==> src/rtl/dmem_port_arbiter.sv <==
// Data-memory port arbiter: shares one memory request/response channel
// between the committed-store drain and the speculative load path.
// Store priority with load anti-starvation, grant locking under
// backpressure, single outstanding load tracking with flush discard,
// and kseg0/kseg1 unmapped address translation.
module dmem_port_arbiter #(
   parameter int STARVE_LIMIT = 4,
   parameter int ADDR_W       = 32
) (
   input  logic              clk,
   input  logic              rst,
   input  logic              flush,
   input  logic              st_valid,
   output logic              st_ready,
   input  logic [ADDR_W-1:0] st_addr,
   input  logic [31:0]       st_data,
   input  logic [3:0]        st_strobe,
   input  logic              ld_valid,
   output logic              ld_ready,
   input  logic [ADDR_W-1:0] ld_addr,
   output logic              ld_resp_valid,
   output logic [31:0]       ld_resp_data,
   output logic              mem_req_valid,
   input  logic              mem_req_ready,
   output logic [ADDR_W-1:0] mem_req_addr,
   output logic [31:0]       mem_req_data,
   output logic [3:0]        mem_req_strobe,
   output logic              mem_req_wen,
   input  logic              mem_resp_valid,
   output logic              mem_resp_ready,
   input  logic [31:0]       mem_resp_data,
   output logic              busy
);

   localparam int CNT_W = $clog2(STARVE_LIMIT + 1);
   localparam logic [CNT_W-1:0] CNT_MAX = CNT_W'(STARVE_LIMIT);

   typedef enum logic [1:0] {
      IDLE    = 2'd0,
      LD_WAIT = 2'd1,
      LD_DROP = 2'd2
   } state_t;

   typedef enum logic [1:0] {
      LOCK_NONE = 2'd0,
      LOCK_ST   = 2'd1,
      LOCK_LD   = 2'd2
   } lock_t;

   state_t           state, state_nxt;
   lock_t            lock, lock_nxt;
   logic [CNT_W-1:0] starve_cnt, starve_nxt;

   logic              ld_eff;
   logic              grant_st, grant_ld;
   logic              hs_st, hs_ld;
   logic [ADDR_W-1:0] grant_vaddr;

   // kseg0 (0x8..0x9) and kseg1 (0xA..0xB) both map to physical 0x0..0x1FFF_FFFF;
   // both regions share top bits 2'b10, and the subtraction simply clears the top 3 bits.
   function automatic logic [ADDR_W-1:0] translate(input logic [ADDR_W-1:0] va);
      logic [ADDR_W-1:0] pa;
      pa = va;
      if (va[ADDR_W-1 -: 2] == 2'b10) pa[ADDR_W-1 -: 3] = 3'b000;
      return pa;
   endfunction

   assign ld_eff = ld_valid && !flush;
   assign hs_st  = grant_st && mem_req_ready;
   assign hs_ld  = grant_ld && mem_req_ready;

   // Grant selection: only in IDLE; a held lock overrides priority, a flushed locked load is dropped.
   always_comb begin
      // NOTE: every signal written in a combinational block gets a default first so no latch is inferred.
      grant_st = 1'b0;
      grant_ld = 1'b0;
      if (!rst && state == IDLE) begin
         case (lock)
            LOCK_ST: grant_st = 1'b1;
            LOCK_LD: grant_ld = !flush;
            default: begin
               if (st_valid && !(ld_eff && starve_cnt == CNT_MAX)) grant_st = 1'b1;
               else if (ld_eff)                                    grant_ld = 1'b1;
            end
         endcase
      end
   end

   // State, lock and starvation counter registers with synchronous reset.
   always_ff @(posedge clk) begin
      // NOTE: sequential state uses non-blocking assignments so every register samples pre-edge values.
      if (rst) begin
         state      <= IDLE;
         lock       <= LOCK_NONE;
         starve_cnt <= '0;
      end else begin
         state      <= state_nxt;
         lock       <= lock_nxt;
         starve_cnt <= starve_nxt;
      end
   end

   // Next-state logic for the outstanding-load tracker.
   always_comb begin
      state_nxt = state;
      case (state)
         IDLE:    if (hs_ld) state_nxt = LD_WAIT;
         LD_WAIT: begin
            if (mem_resp_valid) state_nxt = IDLE;
            else if (flush)     state_nxt = LD_DROP;
         end
         LD_DROP: if (mem_resp_valid) state_nxt = IDLE;
         default: state_nxt = IDLE;
      endcase
   end

   // Lock bookkeeping: hold an un-accepted grant, release on handshake or on flush of a locked load.
   always_comb begin
      lock_nxt = lock;
      if (state == IDLE) begin
         if (lock == LOCK_LD && flush) lock_nxt = LOCK_NONE;
         else if (hs_st || hs_ld)      lock_nxt = LOCK_NONE;
         else if (grant_st)            lock_nxt = LOCK_ST;
         else if (grant_ld)            lock_nxt = LOCK_LD;
      end
   end

   // Starvation counter: counts IDLE cycles a live load loses to a store, saturating at the limit.
   always_comb begin
      starve_nxt = starve_cnt;
      if (!ld_valid || flush || hs_ld)
         starve_nxt = '0;
      else if (state == IDLE && grant_st && starve_cnt != CNT_MAX)
         starve_nxt = starve_cnt + CNT_W'(1);
   end

   // Output decode: request mux from the granted requester, response gating by state and flush.
   always_comb begin
      grant_vaddr    = grant_ld ? ld_addr : st_addr;
      mem_req_valid  = grant_st || grant_ld;
      mem_req_addr   = mem_req_valid ? translate(grant_vaddr) : '0;
      mem_req_data   = grant_st ? st_data : 32'h0;
      mem_req_strobe = grant_st ? st_strobe : 4'h0;
      mem_req_wen    = grant_st;
      st_ready       = hs_st;
      ld_ready       = hs_ld;
      mem_resp_ready = !rst && (state != IDLE);
      ld_resp_valid  = !rst && (state == LD_WAIT) && mem_resp_valid && !flush;
      ld_resp_data   = ld_resp_valid ? mem_resp_data : 32'h0;
      busy           = !rst && (state != IDLE || lock != LOCK_NONE);
   end

endmodule

==> config.mk <==
export PLATFORM = ihp-sg13g2
export DESIGN_NAME = dmem_port_arbiter
export DESIGN_NICKNAME = d
export VERILOG_FILES = /design/src/rtl/dmem_port_arbiter.sv
export SDC_FILE = /design/constraint.sdc
export NUM_CORES = 1
export LEC_CHECK = 0
export BUFFER_PORTS_ARGS = -buffer_cell sg13g2_buf_4
export CAP_MARGIN = 10
export CORE_ASPECT_RATIO = 1.75
export CORE_MARGIN = 20
export CORE_UTILIZATION = 38
export DETAILED_ROUTE_END_ITERATION = 10
export GPL_ROUTABILITY_DRIVEN = 0
export PLACE_DENSITY_LB_ADDON = 0.3
export SYNTH_ARGS = -nofsm -noshare
export SYNTH_HDL_FRONTEND = slang
export SYNTH_SLANG_ARGS = --single-unit
==> constraint.sdc <==
create_clock -name clk -period 3.35 [get_ports clk]
set_clock_uncertainty 0.15 [all_clocks]
set_input_delay 0.5025 -clock clk [delete_from_list [all_inputs] [get_ports clk]]
set_output_delay 0.5025 -clock clk [all_outputs]
set_load 0.005 [all_outputs]
After elaboration in Yosys (flattened, before gate mapping). Index checks and enable logic that the tools add are counted.

Add/subtract/negate cells: 1. Equality and inequality tests: 10. Mux-type cells: 22. Reductions and logical operators: 30.

Operator list (count): two-way mux 32 bit (4); two-way mux 2 bit (8); logical AND 1 bit (14); equality test 2 bit (second input constant) (3); inequality test 3 bit (second input constant) (2); one-hot mux 2 bit (3 select lines) (1); logical OR 1 bit (5); two-way mux 1 bit (5); equality test 2 x 1 -> 1 bit (second input constant) (2); zero test 1 bit (4); two-way mux 4 bit (1); inequality test 2 bit (second input constant) (2); one-hot mux 1 bit (2 select lines) (2); nonzero test 2 bit (2); nonzero test 4 bit (1); adder 3 x 1 -> 3 bit (second input constant) (1); equality test 3 bit (second input constant) (1); two-way mux 3 bit (1); AND reduction 3 bit (1); zero test 2 bit (1); AND reduction 2 bit (1); OR reduction 2 bit (1).

Bits in registers: 7. Input bits: 139. Output and inout port bits: 107.

Depth between registers and ports, before layout. Gate-level depths: netlist (run 1).

Depth after elaboration: 12. Mapped depth: 7. Mapped depth without buffers: 5.

Worst setup path before layout (run 1). OpenSTA, ideal clock, no wires.

Kind: input port to output port. From: in rst. To: out mem_req_addr[0]. Arrival time: 1286 ps. Slack: 1411 ps. Stages on the path: 7. Buffers on the path: 2. Cell sequence: buf_4 > nor4_2 > nand3_1 > nor2_1 > a21oi_2 > buf_4 > o21ai_1.

Word-level cells in the longest chain between the ends: 5. Elaborated cells on any way between the ends: 7.

Ends and longest elaborated chain: start, declared (line 11) `input logic rst,`; zero test 1 bit * (line 77) `if (!rst && state == IDLE) begin`; logical AND 1 bit * (line 77); two-way mux 1 bit (line 77); two-way mux 32 bit / logical OR 1 bit (equally long branches) (line 139, 140); two-way mux 32 bit * (line 141) `mem_req_addr = mem_req_valid ? translate(grant_vaddr) : '0;`; end, declared (line 25) `output logic [ADDR_W-1:0] mem_req_addr,`.

Mark *: on every way between the ends. The rest lies on a longest branch, timed or not.

Final worst setup path (run 1).
From: in flush. To: out mem_req_addr[19].

Word-level cells in the longest chain between the ends: 10. Elaborated cells on any way between the ends: 15.

Ends and longest elaborated chain: start, declared (line 12) `input logic flush,`; zero test 1 bit * (line 68, 80); logical AND 1 bit (line 68) `assign ld_eff = ld_valid && !flush;`; logical AND 1 bit (line 82) `if (st_valid && !(ld_eff && starve_cnt == CNT_MAX)) grant_st = 1'b1;`; zero test 1 bit (line 82); logical AND 1 bit (line 82); two-way mux 1 bit (line 82); one-hot mux 1 bit (2 select lines) (line 78) `case (lock)`; two-way mux 1 bit (line 77); two-way mux 32 bit / logical OR 1 bit (equally long branches) (line 139, 140); two-way mux 32 bit * (line 141).

Marks and branches as above.

==> out/qor.csv, run 1 <==
metric,value,unit
status,"finished, final reports clean",
startpoint types,primary input,
core area,7510,µm²
worst slew pin tran,0.362,ns
Synth cell types,28,
Synth area leaders,"and2_1, nand3b_1, dfrbpq_1",
Top Layer Used,Metal4,
Metal2 WL,9800,µm
Power Total,427,µW
post-place setup slack,0.736,ns
starting density of the core,39.5,%
worst flop-to-flop path endpoint,starve_cnt[1],
Area Growth Syn to Fin,123,%
synth cell count leaders,"and2_1, inv_1, o21ai_1",
R2R depth,7,
Critical Path AT,2.02,ns
grt ovf,0,
maximum number of pins on one net before global-route repair,9,
vias,3085,
vias in the first global route,2748,
Metal3 WL post-DR,5960,µm
worst hold path cell count,2,
maximum VDD drop,0.00234,V
Ys Warns,1,
Top delay family on crit path,compound AO/OA/AOI/OAI gates,
CP max stage delay,0.34,ns
Reg2Reg Launch Point,starve_cnt[0],
Routed WL per cell,31.9,µm
share of cells above drive strength 1,46.3,%
Post-Route Setup TNS,0,ns
HP Class,register to register,
max-fanout violation count,0,
max_cap viols,0,
Mapped Cells,286,
vias per inst,5.64,
Max-slew headroom,85.5,%
TritonCTS clock tree,done,
clk sink count,7,
synthesized area,2970,µm²
global-route wire length before repair,23800,µm
Routed Wire Length,17500,µm
nets,687,
H-tree depth,1,
Crit path depth,9,
# fillers,282,
1st-pass router iterations,4,
crit-path cells,buf_4 > nor2_1 > a21oi_1 > o21ai_1 > a21oi_2 > buf_1 > buf_1 > o21ai_1 > buf_4,
crit path kind,primary input to output port,
synthesized flop and latch total,7,
number of remaining DRC errors,0,
power density cells,64.7,nW/µm²
Metal4 WL post-DR,1710,µm
Post-CTS Setup Inserts,0,
top-count cell post-synth,and2_1,
"Slowest-stage cell, CP",o21ai_1,
Synth top area share,23.5,%
Post-CTS Resized,0,
drt first-iter violations,243,
GR Util All Layers,14.1,%
post-synthesis sequential area ratio,11.6,%
# IOs,246,
WP data required,2.70,ns
clk slew on worst S/H paths,0.03,ns
slack of the critical path,0.682,ns
Cell Rows,30,
Final ANT Viol Nets,0,
unrepaired setup endpoints after global routing,no,
CTS Buffer Depth,2,
"Hold Violations, Final",0,
Clock Latency Late Sink,0.16,ns
Die H,157,µm
fin crit period,2.67,ns
initial antenna violation count,0,
Worst Path Max Fanout,8,
DP HPWL,16500,µm
achievable frequency,0.375,GHz
final setup fails,0,
flop2flop setup slack,1.60,ns
hold path endpoint,starve_cnt[2],
Die Area,16800,µm²
Tcrit/Tclk final,79.6,%
Num CTS Buffers,3,
Port Buffers,245,
"area leader, netlist",and2_1,
syn avg cell area,10.4,µm²
leakage power total,0.140,µW
CP Buf/Inv Count,4,
Die Span X,107,µm
hold wc startpoint,starve_cnt[2],
fin. max-slew vios,0,
crit end category,output port,
Tapcells,0,
clk root buf,buf_4,
# diodes,0,
top_reg_cell synth,dfrbpq_1,
cts hold-fix bufs,0,
[metal layers]
| metal | GRT usage (%) | vias to the layer above |
|---|---|---|
| Metal3 | 15.8 | 222 |
| Metal1 | - | 1468 |
| Metal4 | 1.90 | 0 |
| Metal5 | 0 | - |
| Metal2 | 42.3 | 1395 |
[worst reg2reg max path, stage delays in order, from the launching register on]
cell and delay [ns]:
dfrbpq_1 0.22, nor2_1 0.16, nand4_1 0.20, a22oi_1 0.29, buf_1 0.19, buf_1 0.16, o21ai_1 0.09, a221oi_1 0.14
[how the worst max path moves through the flow]
stage | to | startpoint
CTS | mem_req_addr[23] | flush
finish | mem_req_addr[19] | flush
global placement | mem_req_addr[26] | flush
floorplan | mem_req_addr[0] | rst
global route | mem_req_addr[25] | flush
detailed placement | mem_req_addr[23] | flush
[power by group]
group          total, µW  switching, µW  internal (µW)
logic                257           92.6            164
clock network       54.2           20.6           33.6
registers            117           1.57            115
[cells in the final DEF (no fill, tap or decap)]
cell	netlist	layout
a21o_1	4	4
a21oi_1	13	13
a21oi_2	1	1
a221oi_1	6	6
a22oi_1	6	6
and2_1	77	77
and3_1	5	5
buf_1	13	27
buf_2	5	2
buf_4	4	248
dfrbpq_1	7	7
inv_1	35	36
mux2_1	1	1
nand2_1	3	3
nand2b_1	5	5
nand3_1	5	5
nand3b_1	30	30
nand4_1	3	3
nor2_1	12	12
nor2b_1	5	5
nor2b_2	1	1
nor3_1	4	4
nor4_2	1	1
o21ai_1	34	34
or3_1	3	3
or4_1	1	1
tiehi	1	7
[cells by family (layout without fill, tap and decap cells)]
group	after synthesis	count (layout)	synth area share, %
AOI/OAI and AO/OA	64	64	21.7
DFF	7	7	11.6
and+or+nand+nor	155	155	52.0
other	1	7	0.245
buffers and inverters	58	313	13.9
muxes	1	1	0.611
[registers in the layout, indices dropped and copies added, names as in the netlist]
| register | cells |
|---|---|
| starve_cnt | 3 |
| state | 2 |
| lock | 2 |
[layout make-up]
type,instances,area [µm²],share of cell area (%)
repair buffers,274,3770,57.0
multi-input cells,220,2210,33.4
flip-flops and latches,7,343,5.19
inverters,35,191,2.88
tie cells,7,50.8,0.769
clock buffers,3,43.5,0.659
clock inverters,1,5.44,0.0823
[stage by stage]
step	util, %	instances	cell area [µm²]	hold WS (ns)
final	88.0	547	6610	0.182
after global routing	88.0	547	6610	0.190
after global placement	87.3	543	6560	0.162
after floorplan	-	292	3010	0.142
after CTS	88.0	547	6610	0.182
after detailed placement	87.3	543	6560	0.174
No activity file was read; power rests on OpenSTA's default activity.
==> inputs of run 2 (changes only) <==
--- a/config.mk
+++ b/config.mk
@@ -9,7 +9,7 @@
 export CAP_MARGIN = 10
 export CORE_ASPECT_RATIO = 1.75
 export CORE_MARGIN = 20
-export CORE_UTILIZATION = 38
+export CORE_UTILIZATION = 32
 export DETAILED_ROUTE_END_ITERATION = 10
 export GPL_ROUTABILITY_DRIVEN = 0
 export PLACE_DENSITY_LB_ADDON = 0.3
==> constraint.sdc (replaced) <==
create_clock -name clk -period 2.4 [get_ports clk]
set_clock_uncertainty 0.15 [all_clocks]
set_input_delay 0.36 -clock clk [delete_from_list [all_inputs] [get_ports clk]]
set_output_delay 0.36 -clock clk [all_outputs]
set_load 0.005 [all_outputs]
==> out/qor.csv, run 2 (synthesis results as in run 1) <==
metric,value,unit
Top delay family on crit path,buffers and inverters,
Multi-input gate area,2210,µm²
vias per inst,5.08,
Die Area,18900,µm²
fin. max-slew vios,0,
Tapcells,0,
crit path kind,register to output port,
Clock Latency Late Sink,0.17,ns
Tcrit/Tclk final,89.9,%
power density cells,89.4,nW/µm²
sequential power share,27.3,%
"Slowest-stage cell, CP",dfrbpq_1,
drt first-iter violations,139,
HP Class,register to register,
"commonest cells after routing, fill and taps aside","buf_4, and2_1, inv_1, buf_1, o21ai_1",
crit path from,lock[0],
maximum VDD drop,0.00232,V
startpoint types,register,
crit end category,output port,
achievable frequency,0.463,GHz
Max-slew headroom,77.9,%
Finished Layout Cells,555,
largest reg by FF count,starve_cnt,
Reg2Reg Launch Point,starve_cnt[0],
crit-path cells,inv_1 > nor2_1 > a22oi_1 > buf_2 > nor2_1 > buf_2 > buf_1 > and2_1 > buf_4,
grt ovf,0,
# fillers,432,
Clock power frac,13.3,%
max_cap viols,0,
fin crit period,2.16,ns
Placed Instances,549,
internal power,438,µW
number of remaining DRC errors,0,
initial antenna violation count,0,
TritonCTS clock tree,done,
vias,2821,
CTS Buffer Depth,2,
status,"finished, final reports clean",
combinational share of power,59.4,%
H-tree depth,1,
nets,695,
leakage power total,0.204,µW
Metal2 WL,9740,µm
Critical Path AT,1.65,ns
global-route wire length before repair,22500,µm
sw power,157,µW
Routed WL per cell,28.8,µm
starting density of the core,33.9,%
sequential cell area,343,µm²
1st-pass router iterations,4,
# diodes,0,
Port Buffers,245,
vias in the first global route,2747,
core area,8770,µm²
top flop regs,"starve_cnt x3, lock x2, state x2",
unrepaired setup endpoints after global routing,no,
"most common cell after layout, fill and taps aside",buf_4,
Cell Rows,32,
hold wc startpoint,starve_cnt[2],
Post-Route Setup TNS,0,ns
# IOs,246,
GR Util All Layers,11.6,%
worst slew pin tran,0.555,ns
Area Growth Syn to Fin,125,%
sw frac,26.4,%
Post-CTS Resized,0,
max-fanout violation count,0,
Worst Path Max Fanout,8,
CP Buf/Inv Count,5,
clk root buf,buf_4,
WP data required,1.89,ns
Final ANT Viol Nets,0,
clk sink count,7,
maximum number of pins on one net before global-route repair,9,
Metal4 WL post-DR,493,µm
"Hold Violations, Final",0,
DP HPWL,14900,µm
share of cells above drive strength 1,45.6,%
Die H,167,µm
Routed Wire Length,16000,µm
Num CTS Buffers,3,
final setup fails,0,
CP max stage delay,0.26,ns
max reg flops,3,
Metal3 WL post-DR,5730,µm
Die Span X,113,µm
clk slew on worst S/H paths,0.04,ns
[run 2: cell type report]
type | count | area share (%)
inverters | 35 | 2.86
clock inverters | 1 | 0.0816
clock buffers | 3 | 0.653
repair buffers | 282 | 57.4
tie cells | 7 | 0.762
multi-input cells | 220 | 33.1
flip-flops and latches | 7 | 5.14
[run 2: worst paths after layout]
kind | slack, ns | to | cells after the start
setup reg to reg | 0.73 | starve_cnt[1] | 8
setup / recovery | 0.24 | mem_req_data[10] | 9
hold reg to reg | 0.18 | starve_cnt[2] | 2
hold / removal | 0.18 | starve_cnt[2] | 2
[run 2: stage by stage]
stage	setup slack (ns)	instance area, µm²	total power, µW	hold slack [ns]	utilization (%)
after floorplan	0.746	3010	278	0.142	-
after global placement	0.299	6600	509	0.153	75.3
after detailed placement	0.207	6600	517	0.163	75.3
after CTS	0.184	6650	596	0.174	75.9
after global routing	0.113	6670	629	0.180	76.1
final	0.242	6670	596	0.178	76.1
[run 2: power by group through the flow]
stage / Combinational (µW) / Sequential, µW / Clock (µW)
2_1_floorplan: 115 / 164 / 0
3_3_place_gp: 345 / 164 / 0
3_5_place_dp: 353 / 164 / 0
4_1_cts: 354 / 162 / 79.6
5_1_grt: 381 / 162 / 85.3
6_report: 354 / 162 / 79.5
[run 2: layer usage]
metal	up-vias	part of all wire [%]	track usage, %
Metal1	1480	-	-
Metal2	1258	61	33.9
Metal3	83	36	14.1
Metal4	0	3.1	0.575
Metal5	-	0	0
[run 2: worst reg2reg max path, stage by stage, from the launching register on]
cell and delay (ns):
dfrbpq_1 0.22, nor2_1 0.17, nand4_1 0.19, a22oi_1 0.12
buf_2 0.13, buf_1 0.13, buf_1 0.18, o21ai_1 0.10
a221oi_1 0.14
[run 2: what timing repair did]
item	4_1_cts	5_1_grt
hold buffers	0	0
endpoints found under the setup margin	0	13
setup buffers	0	2
==> inputs of run 3 (changes only) <==
==> constraint.sdc (replaced) <==
create_clock -name clk -period 2.4 [get_ports clk]
set_clock_uncertainty 0.15 [all_clocks]
set_input_delay 0.12 -clock clk [delete_from_list [all_inputs] [get_ports clk]]
set_output_delay 0.12 -clock clk [all_outputs]
set_load 0.005 [all_outputs]
==> out/qor.csv, run 3 (synthesis results as in run 1) <==
metric,value,unit
status,"finished, final reports clean",
"most common cell after layout, fill and taps aside",buf_4,
worst flop-to-flop path endpoint,lock[1],
max-fanout violation count,0,
vias,2838,
Critical Path AT,1.77,ns
power density cells,89.5,nW/µm²
# diodes,0,
Hold Slack,0.0346,ns
share of cells above drive strength 1,46.0,%
clk sink count,7,
GR Util All Layers,11.7,%
TritonCTS clock tree,done,
Port Buffers,245,
Die Area,18900,µm²
drt first-iter violations,183,
Clock Latency Late Sink,0.16,ns
final setup fails,0,
achievable frequency,0.489,GHz
Area Growth Syn to Fin,124,%
WP data required,2.13,ns
clk root buf,buf_4,
R2R depth,6,
fin. max-slew vios,0,
startpoint types,register,
CP Buf/Inv Count,3,
fin area,6660,µm²
post-place setup slack,0.577,ns
top flop regs,"starve_cnt x3, lock x2, state x2",
Routed WL per cell,29.5,µm
crit path from,starve_cnt[0],
"commonest cells after routing, fill and taps aside","buf_4, and2_1, inv_1, o21ai_1, nand3b_1",
crit end category,output port,
maximum number of pins on one net before global-route repair,9,
crit-path cells,nor2_1 > a21oi_1 > o21ai_1 > a21oi_2 > buf_1 > buf_1 > o21ai_1 > buf_4,
CTS Buffer Depth,2,
Die H,167,µm
"Hold Violations, Final",0,
nets,690,
Max-slew headroom,77.2,%
max_cap viols,0,
Tapcells,0,
starting density of the core,33.9,%
largest reg by FF count,starve_cnt,
Post-CTS Setup Inserts,0,
Post-Route Setup TNS,0,ns
H-tree depth,1,
# IOs,246,
initial antenna violation count,0,
clk slew on worst S/H paths,0.04,ns
vias in the first global route,2761,
crit path kind,register to output port,
Cell Rows,32,
Routed Wire Length,16300,µm
Die Span X,113,µm
1st-pass router iterations,4,
DP HPWL,15100,µm
maximum VDD drop,0.00200,V
worst slew pin tran,0.571,ns
grt ovf,0,
Reg2Reg Launch Point,starve_cnt[0],
Final ANT Viol Nets,0,
Tcrit/Tclk final,85.2,%
Crit path depth,8,
Setup crit end,mem_req_addr[10],
"Slowest-stage cell, CP",o21ai_1,
number of remaining DRC errors,0,
worst hold path cell count,3,
leakage power total,0.202,µW
fin crit period,2.04,ns
HP Class,primary input to register,
Top delay family on crit path,compound AO/OA/AOI/OAI gates,
global-route wire length before repair,22800,µm
max reg flops,3,
placed cell area,6570,µm²
flop2flop setup slack,0.76,ns
unrepaired setup endpoints after global routing,no,
Worst Path Max Fanout,8,
Post-CTS Resized,0,
core area,8770,µm²
Num CTS Buffers,3,
CP max stage delay,0.34,ns
vias per inst,5.16,
slack of the critical path,0.356,ns
-- run 3: worst min-delay path by stage --
stage,start,endpoint,slack [ns]
after floorplan,mem_resp_valid,state[1],0.03
after global placement,mem_resp_valid,state[1],0.12
after detailed placement,mem_resp_valid,state[1],0.12
after CTS,flush,state[1],0.03
after global routing,flush,state[1],0.04
final,flush,state[1],0.03
-- run 3: where the power goes --
| part | total (µW) | internal (µW) | switching (µW) |
|---|---|---|---|
| clock | 76.9 | 46.9 | 29.9 |
| combinational | 356 | 231 | 125 |
| sequential | 163 | 161 | 2.09 |
| total | 596 | 439 | 157 |
-- run 3: layout make-up --
cell class | count | area, µm²
Clock buffer | 3 | 43.5
Clock inverter | 1 | 5.44
Fill cell | 437 | 2110
Inverter | 35 | 191
Multi-Input combinational cell | 220 | 2210
Sequential cell | 7 | 343
Tie cell | 7 | 50.8
Timing Repair Buffer | 277 | 3820
-- run 3: metal layers --
| layer | global-route usage [%] | vias up | wire [µm] |
|---|---|---|---|
| Metal1 | - | 1475 | - |
| Metal2 | 34.7 | 1281 | 9830 |
| Metal3 | 14.2 | 82 | 5870 |
| Metal4 | 0.250 | 0 | 548 |
| Metal5 | 0 | - | 0 |
-- run 3: worst register-to-register path, stage delays in order (launching register included) --
cell      delay, ns
dfrbpq_1       0.21
nor2_1         0.15
a21oi_1        0.16
o21ai_1        0.34
a21oi_2        0.17
buf_1          0.18
mux2_1         0.16
-- run 3: through the flow --
step	std cells	utilization [%]	power (µW)
finish	550	75.9	596
CTS	550	75.9	597
global placement	544	75.0	510
floorplan	292	-	278
global route	550	75.9	626
detailed placement	544	75.0	517
-- run 3: timing repair --
item | CTS | global route
endpoints found under the setup margin | 0 | 0
endpoints found under the hold margin | 2 | 0
hold buffers | 2 | 0
